### src/rtl/branch_predictor_btb_pkg.sv
// Shared definitions for the branch target buffer: counter encodings and
// the per-update table action decoded from the resolved branch.
package branch_predictor_btb_pkg;

  // Saturation ceiling of a counter of the given width.
  function automatic int ctr_max(input int bits);
    return (1 << bits) - 1;
  endfunction

  // Weakly-taken: MSB set, all lower bits clear.
  function automatic int ctr_weak_taken(input int bits);
    return 1 << (bits - 1);
  endfunction

  typedef enum logic [2:0] {
    ACT_NONE,
    ACT_HIT_JUMP,
    ACT_HIT_TAKEN,
    ACT_HIT_NT,
    ACT_ALLOC
  } tbl_act_e;

endpackage

### src/rtl/branch_predictor_btb_sat_counter.sv
// Combinational next-value for one saturating direction counter.
// Priority: load, then set-max, then increment, then decrement.
module branch_predictor_btb_sat_counter #(
  parameter int CTR_BITS = 2
) (
  input  logic [CTR_BITS-1:0] cur,
  input  logic                inc,
  input  logic                dec,
  input  logic                set_max,
  input  logic                load,
  input  logic [CTR_BITS-1:0] load_val,
  output logic [CTR_BITS-1:0] nxt
);

  always_comb begin
    nxt = cur;
    if (load)                     nxt = load_val;
    else if (set_max)             nxt = '1;
    else if (inc && (cur != '1))  nxt = cur + CTR_BITS'(1);
    else if (dec && (cur != '0))  nxt = cur - CTR_BITS'(1);
  end

endmodule

### src/rtl/branch_predictor_btb.sv
// Direct-mapped BTB with per-entry direction counters: combinational IF-stage
// lookup, EX-stage update, mispredict/redirect generation and perf counters.
module branch_predictor_btb
  import branch_predictor_btb_pkg::*;
#(
  parameter int XLEN     = 32,
  parameter int ENTRIES  = 16,
  parameter int TAG_BITS = 8,
  parameter int CTR_BITS = 2
) (
  input  logic            CLK,
  input  logic            RESET,
  input  logic [XLEN-1:0] LKP_PC,
  output logic            PRED_TAKEN,
  output logic [XLEN-1:0] PRED_TARGET,
  input  logic            UPD_VALID,
  input  logic            UPD_IS_JUMP,
  input  logic [XLEN-1:0] UPD_PC,
  input  logic            UPD_TAKEN,
  input  logic [XLEN-1:0] UPD_TARGET,
  input  logic            UPD_PRED_TAKEN,
  input  logic [XLEN-1:0] UPD_PRED_TARGET,
  output logic            MISPREDICT,
  output logic [XLEN-1:0] REDIRECT_PC,
  output logic [31:0]     BR_COUNT,
  output logic [31:0]     MISS_COUNT
);

  localparam int IDX_BITS = $clog2(ENTRIES);
  localparam int TAG_LO   = IDX_BITS + 2;
  localparam int TAG_HI   = IDX_BITS + TAG_BITS + 1;
  localparam logic [CTR_BITS-1:0] CTR_MAX  = CTR_BITS'(ctr_max(CTR_BITS));
  localparam logic [CTR_BITS-1:0] CTR_WEAK = CTR_BITS'(ctr_weak_taken(CTR_BITS));

  logic [ENTRIES-1:0]                valid_q;
  logic [ENTRIES-1:0][TAG_BITS-1:0]  tag_q;
  logic [ENTRIES-1:0][XLEN-1:0]      target_q;
  logic [ENTRIES-1:0][CTR_BITS-1:0]  ctr_q;

  logic [IDX_BITS-1:0] lkp_idx, upd_idx;
  logic [TAG_BITS-1:0] lkp_tag, upd_tag;
  logic                lkp_hit, upd_hit, upd_taken_eff;
  logic [CTR_BITS-1:0] ctr_nxt;
  tbl_act_e            act;

  // PC[1:0] and bits above the tag never select an entry.
  logic unused_pc_bits;
  assign unused_pc_bits = ^{LKP_PC, UPD_PC};

  assign lkp_idx = LKP_PC[IDX_BITS+1:2];
  assign lkp_tag = LKP_PC[TAG_HI:TAG_LO];
  assign upd_idx = UPD_PC[IDX_BITS+1:2];
  assign upd_tag = UPD_PC[TAG_HI:TAG_LO];

  assign lkp_hit = valid_q[lkp_idx] && (tag_q[lkp_idx] == lkp_tag);
  assign upd_hit = valid_q[upd_idx] && (tag_q[upd_idx] == upd_tag);

  // Reads come straight from the flops, so a same-cycle update is invisible.
  assign PRED_TAKEN  = !RESET && lkp_hit && ctr_q[lkp_idx][CTR_BITS-1];
  assign PRED_TARGET = PRED_TAKEN ? target_q[lkp_idx] : LKP_PC + XLEN'(4);

  assign MISPREDICT  = !RESET && UPD_VALID &&
                       ((UPD_TAKEN != UPD_PRED_TAKEN) ||
                        (UPD_TAKEN && (UPD_PRED_TARGET != UPD_TARGET)));
  assign REDIRECT_PC = UPD_TAKEN ? UPD_TARGET : UPD_PC + XLEN'(4);

  assign upd_taken_eff = UPD_TAKEN || UPD_IS_JUMP;

  always_comb begin
    act = ACT_NONE;
    if (UPD_VALID) begin
      if (upd_hit) begin
        if (UPD_IS_JUMP)    act = ACT_HIT_JUMP;
        else if (UPD_TAKEN) act = ACT_HIT_TAKEN;
        else                act = ACT_HIT_NT;
      end else if (upd_taken_eff) begin
        act = ACT_ALLOC;
      end
    end
  end

  branch_predictor_btb_sat_counter #(.CTR_BITS(CTR_BITS)) u_ctr (
    .cur      (ctr_q[upd_idx]),
    .inc      (act == ACT_HIT_TAKEN),
    .dec      (act == ACT_HIT_NT),
    .set_max  (act == ACT_HIT_JUMP),
    .load     (act == ACT_ALLOC),
    .load_val (UPD_IS_JUMP ? CTR_MAX : CTR_WEAK),
    .nxt      (ctr_nxt)
  );

  always_ff @(posedge CLK) begin
    if (RESET) begin
      valid_q    <= '0;
      tag_q      <= '0;
      target_q   <= '0;
      ctr_q      <= '0;
      BR_COUNT   <= '0;
      MISS_COUNT <= '0;
    end else begin
      if (act != ACT_NONE) ctr_q[upd_idx] <= ctr_nxt;
      if (act == ACT_HIT_JUMP || act == ACT_HIT_TAKEN || act == ACT_ALLOC)
        target_q[upd_idx] <= UPD_TARGET;
      if (act == ACT_ALLOC) begin
        valid_q[upd_idx] <= 1'b1;
        tag_q[upd_idx]   <= upd_tag;
      end
      if (UPD_VALID && (BR_COUNT != 32'hFFFF_FFFF))
        BR_COUNT <= BR_COUNT + 32'd1;
      if (MISPREDICT && (MISS_COUNT != 32'hFFFF_FFFF))
        MISS_COUNT <= MISS_COUNT + 32'd1;
    end
  end

endmodule

### config.mk
export PLATFORM = ihp-sg13g2
export DESIGN_NAME = branch_predictor_btb
export DESIGN_NICKNAME = d
export VERILOG_FILES = /design/src/rtl/branch_predictor_btb_pkg.sv /design/src/rtl/branch_predictor_btb_sat_counter.sv /design/src/rtl/branch_predictor_btb.sv
export SDC_FILE = /design/constraint.sdc
export NUM_CORES = 2
export LEC_CHECK = 0
export ABC_AREA = 1
export BUFFER_PORTS_ARGS = -buffer_cell sg13g2_buf_2
export CAP_MARGIN = 0
export CELL_PAD_IN_SITES_DETAIL_PLACEMENT = 1
export CELL_PAD_IN_SITES_GLOBAL_PLACEMENT = 1
export CORE_MARGIN = 17
export CORE_UTILIZATION = 51
export DETAILED_ROUTE_END_ITERATION = 10
export MAX_ROUTING_LAYER = Metal4
export PLACE_DENSITY_LB_ADDON = 0.12
export SLEW_MARGIN = 20
export SYNTH_ARGS = -nofsm -noshare
export SYNTH_HDL_FRONTEND = slang
export SYNTH_SLANG_ARGS = --single-unit
### constraint.sdc
create_clock -name CLK -period 8.4 [get_ports CLK]
set_input_delay 2.52 -clock CLK [delete_from_list [all_inputs] [get_ports CLK]]
set_output_delay 2.52 -clock CLK [all_outputs]
set_load 0.01 [all_outputs]
==> flow_metrics.py <==
metrics = {
    "status": {
        "status": "finished, violations left",
        "violations": "fanout limit",
    },
    "worst_setup_path": {
        "worstReg2RegStart": "MISS_COUNT[0]$_SDFFE_PP0P_",
        "endpoint_kind": "output port",
        "worst_path_max_delay_cell": "xor2_1",
        "cpMostUsedCell": "nor2_2",
        "cp-start-kind": "input port",
        "slowest_delay_ps": 270,
        "rr_endpoint": "MISS_COUNT[6]$_SDFFE_PP0P_",
        "critPathMaxFanout": 8,
        "reg2reg_slack_ps": 5270,
        "crit_path_cell_trace": "buf_2 > nand2_2 > nor2_2 > nand4_1 > nor2_2 > nand4_1 > nor2_2 > nand2_2 > nor2_2 > nand2_2 > nor2_2 > nand2_2 > nor2_2 > nand2_2 > nor2_2 > nand2_2 > nor2_2 > nand2_2 > nor2_2 > nand3_1 > xor2_1 > a21oi_2 > buf_2",
        "cp.required_ps": 5880,
        "crit_arrival_ps": 5620,
        "worstSetupPathType": "input port to output port",
        "r2r_cells": 22,
    },
    "drt": {
        "ant_nets": 0,
        "avgRoutedWirePerCell_um": 34.4,
        "drtIter0Drc": 2606,
        "wl_mm": 209,
        "metal3_length_mm": 97.3,
        "metal2_length_mm": 102,
        "vias": 38700,
        "wl_metal4_mm": 9.84,
        "via_per_inst": 6.36,
        "drc_errors": 0,
        "drt_pass1_iterations": 5,
    },
    "pwr": {
        "leakagePower_nw": 3100,
        "vdd_drop_max_mv": 3.62,
        "p_per_area_nw_per_um2": 100,
    },
    "timing": {
        "finalClockSkew_ps": 11.7,
        "hold_viol_final": 0,
        "period_share_pct": 96.9,
        "rsz0062_at_grt": "no",
        "worst_slew_pin_slew_ps": 915,
        "finalSetupViolations": 0,
        "post-route-min-period_ps": 8140,
        "max_freq_mhz": 123,
        "maxSlewViolCount": 0,
        "finalWorstSetupSlack_ps": 258,
        "drv_fanout": 1,
        "relSlewSlack_pct": 63.5,
        "hold-worst-slack_ps": 284,
    },
    "finish": {
        "antenna_cells": 0,
        "fillers": 9537,
        "final_util_pct": 61.5,
        "drive_gt1_share_pct": 6.89,
        "layout.nets": 6227,
        "area_growth_pct": 19.1,
        "multi_input_area_um2": 26700,
        "seqCellArea_um2": 36800,
    },
    "grt": {
        "grt_pass1_wl_mm": 307,
        "track_usage_pct": 21.8,
        "grt_max_degree": 17,
        "grt_pass1_vias": 39500,
        "overflow": 0,
        "antenna_found_initial": 1,
    },
    "floorplanning": {
        "dieArea_um2": 167000,
        "std_cell_rows": 98,
        "well_tap_count": 0,
        "ios": 264,
        "die-height_um": 408,
        "die_w_um": 408,
        "start_util_pct": 51.6,
        "core_um2": 139000,
    },
    "clock_tree": {
        "path_clk_slew_ps": 20,
        "cts_buffers": 111,
        "postCtsHoldBufs": 0,
        "numClockSinks": 752,
        "h-tree-depth": 4,
        "root_buffer": "buf_16",
        "clk_latency_ps": 350,
        "cts_tree": "built",
        "cts_buffer_depth": 3,
    },
    "placement": {
        "gp_congestion": 0.702,
        "hpwl_mm": 164,
        "dp_slack_ps": -300,
        "place.port_buffers": 263,
    },
    "synthesis": {
        "syn_avg_cell_area_um2": 14.7,
        "yosysSeqAreaShare_pct": 51.5,
        "netlist_instances": 4849,
        "ys.warnings.count": 1,
        "synth_area_um2": 71500,
        "ys_ff_latch": 752,
        "synth.distinct_cells": 34,
    },
    "hold_path": {
        "hp-start": "target_q[322]$_SDFFE_PP0P_",
        "hold_class": "flip-flop to flip-flop",
        "worstHoldPathCells": 2,
        "hold_end": "target_q[322]$_SDFFE_PP0P_",
    },
    "run": {
        "cap_violations": 0,
    },
}
## sequential cells by signal (all words and copies together) (netlist names)
register    count
BR_COUNT       32
target_q      512
ctr_q          32
tag_q         128
MISS_COUNT     32
valid_q        16
## cell usage in the layout (no fill, tap or decap), types with 153 or more instances in the layout
cell	instances
a21oi_1	906
inv_1	784
dfrbpq_1	752
tiehi	752
o21ai_1	737
buf_1	591
a22oi_1	335
buf_2	266
nand2_1	190
nor2_1	153
## metrics by stage
| step | total power, W | setup TNS, ps | cell area (µm²) | std cells |
|---|---|---|---|---|
| after detailed placement | 0.00549 | -859 | 79900 | 5976 |
| final | 0.00852 | 0 | 85100 | 6093 |
| after global placement | 0.00547 | -279 | 79900 | 5976 |
| after CTS | 0.00849 | 0 | 85100 | 6092 |
| after floorplan | 0.00527 | 0 | 76900 | 5600 |
| after global routing | 0.00869 | 0 | 85100 | 6093 |
## worst max path at each step
stage	startpoint	end
after global routing	UPD_PC[5]	REDIRECT_PC[28]
after floorplan	LKP_PC[3]	PRED_TARGET[31]
final	UPD_PC[5]	REDIRECT_PC[28]
after detailed placement	LKP_PC[5]	PRED_TARGET[27]
after CTS	LKP_PC[5]	PRED_TARGET[27]
after global placement	LKP_PC[5]	PRED_TARGET[27]
## synthesized netlist by cell type (all sizes together)
| cell type | number | area share (%) |
|---|---|---|
| a21o | 9 | 0.16 |
| nand3 | 114 | 1.4 |
| inv | 784 | 6.0 |
| or4 | 2 | 0.041 |
| nand4 | 24 | 0.37 |
| xnor2 | 26 | 0.53 |
| a21oi | 908 | 12 |
| xor2 | 15 | 0.30 |
| nor2b | 45 | 0.58 |
| nand2 | 203 | 2.1 |
| and3 | 7 | 0.12 |
| dfrbpq | 752 | 52 |
| and4 | 1 | 0.020 |
| nor2 | 166 | 1.8 |
| tiehi | 1 | 0.010 |
| nand2b | 41 | 0.52 |
| and2 | 9 | 0.11 |
| o21ai | 737 | 9.4 |
| mux2 | 1 | 0.025 |
| a221oi | 89 | 1.8 |
| a22oi | 335 | 5.1 |
| buf | 482 | 5.2 |
| or2 | 1 | 0.013 |
| nor4 | 12 | 0.18 |
| nor3 | 77 | 1.0 |
| nand3b | 8 | 0.14 |
## repair_timing
action,in CTS,in global routing
resized for setup,0,1
endpoints found under the setup margin,5,4
pin swaps,2,1
setup buffers,3,1
## where the power goes
part	switching (W)	internal [W]	total [W]
Clock	0.00109	0.00195	0.00304
Combinational	0.000390	0.000128	0.000519
Sequential	0.0000243	0.00493	0.00495
Total	0.00150	0.00701	0.00852
## logic make-up (layout without fill, tap and decap cells)
| group | Yosys count | in the layout | synth area share, % |
|---|---|---|---|
| buffers and inverters | 1266 | 1759 | 11.2 |
| other | 1 | 752 | 0.0102 |
| muxes | 1 | 1 | 0.0254 |
| xor gates and xnor gates | 41 | 41 | 0.833 |
| and+or+nand+nor | 710 | 710 | 8.47 |
| DFF | 752 | 752 | 51.5 |
| AOI/OAI and AO/OA | 2078 | 2078 | 27.9 |
## routing by layer
layer / up-vias / GRT usage [%] / part of all wire [%]
Metal1: 18800 / - / -
Metal2: 18600 / 37.3 / 49
Metal3: 1281 / 26.6 / 46
Metal4: 0 / 0.503 / 4.7
Metal5: - / - / 0
## final cells by class
type	count	share of cell area (%)
sequential	752	43.3
multi-input combinational	2830	31.3
timing repair buffer	862	7.98
inverter	784	5.01
clock buffer	113	6.02
tie	752	6.41
## worst max-delay path, delay by kind of cell
family | cells | cell delay, ps
AO/OA/AOI/OAI | 1 | 110
XOR/XNOR | 1 | 270
buffers and inverters | 2 | 200
AND/OR/NAND/NOR | 19 | 2500
Power figures use the tool's default switching activity.
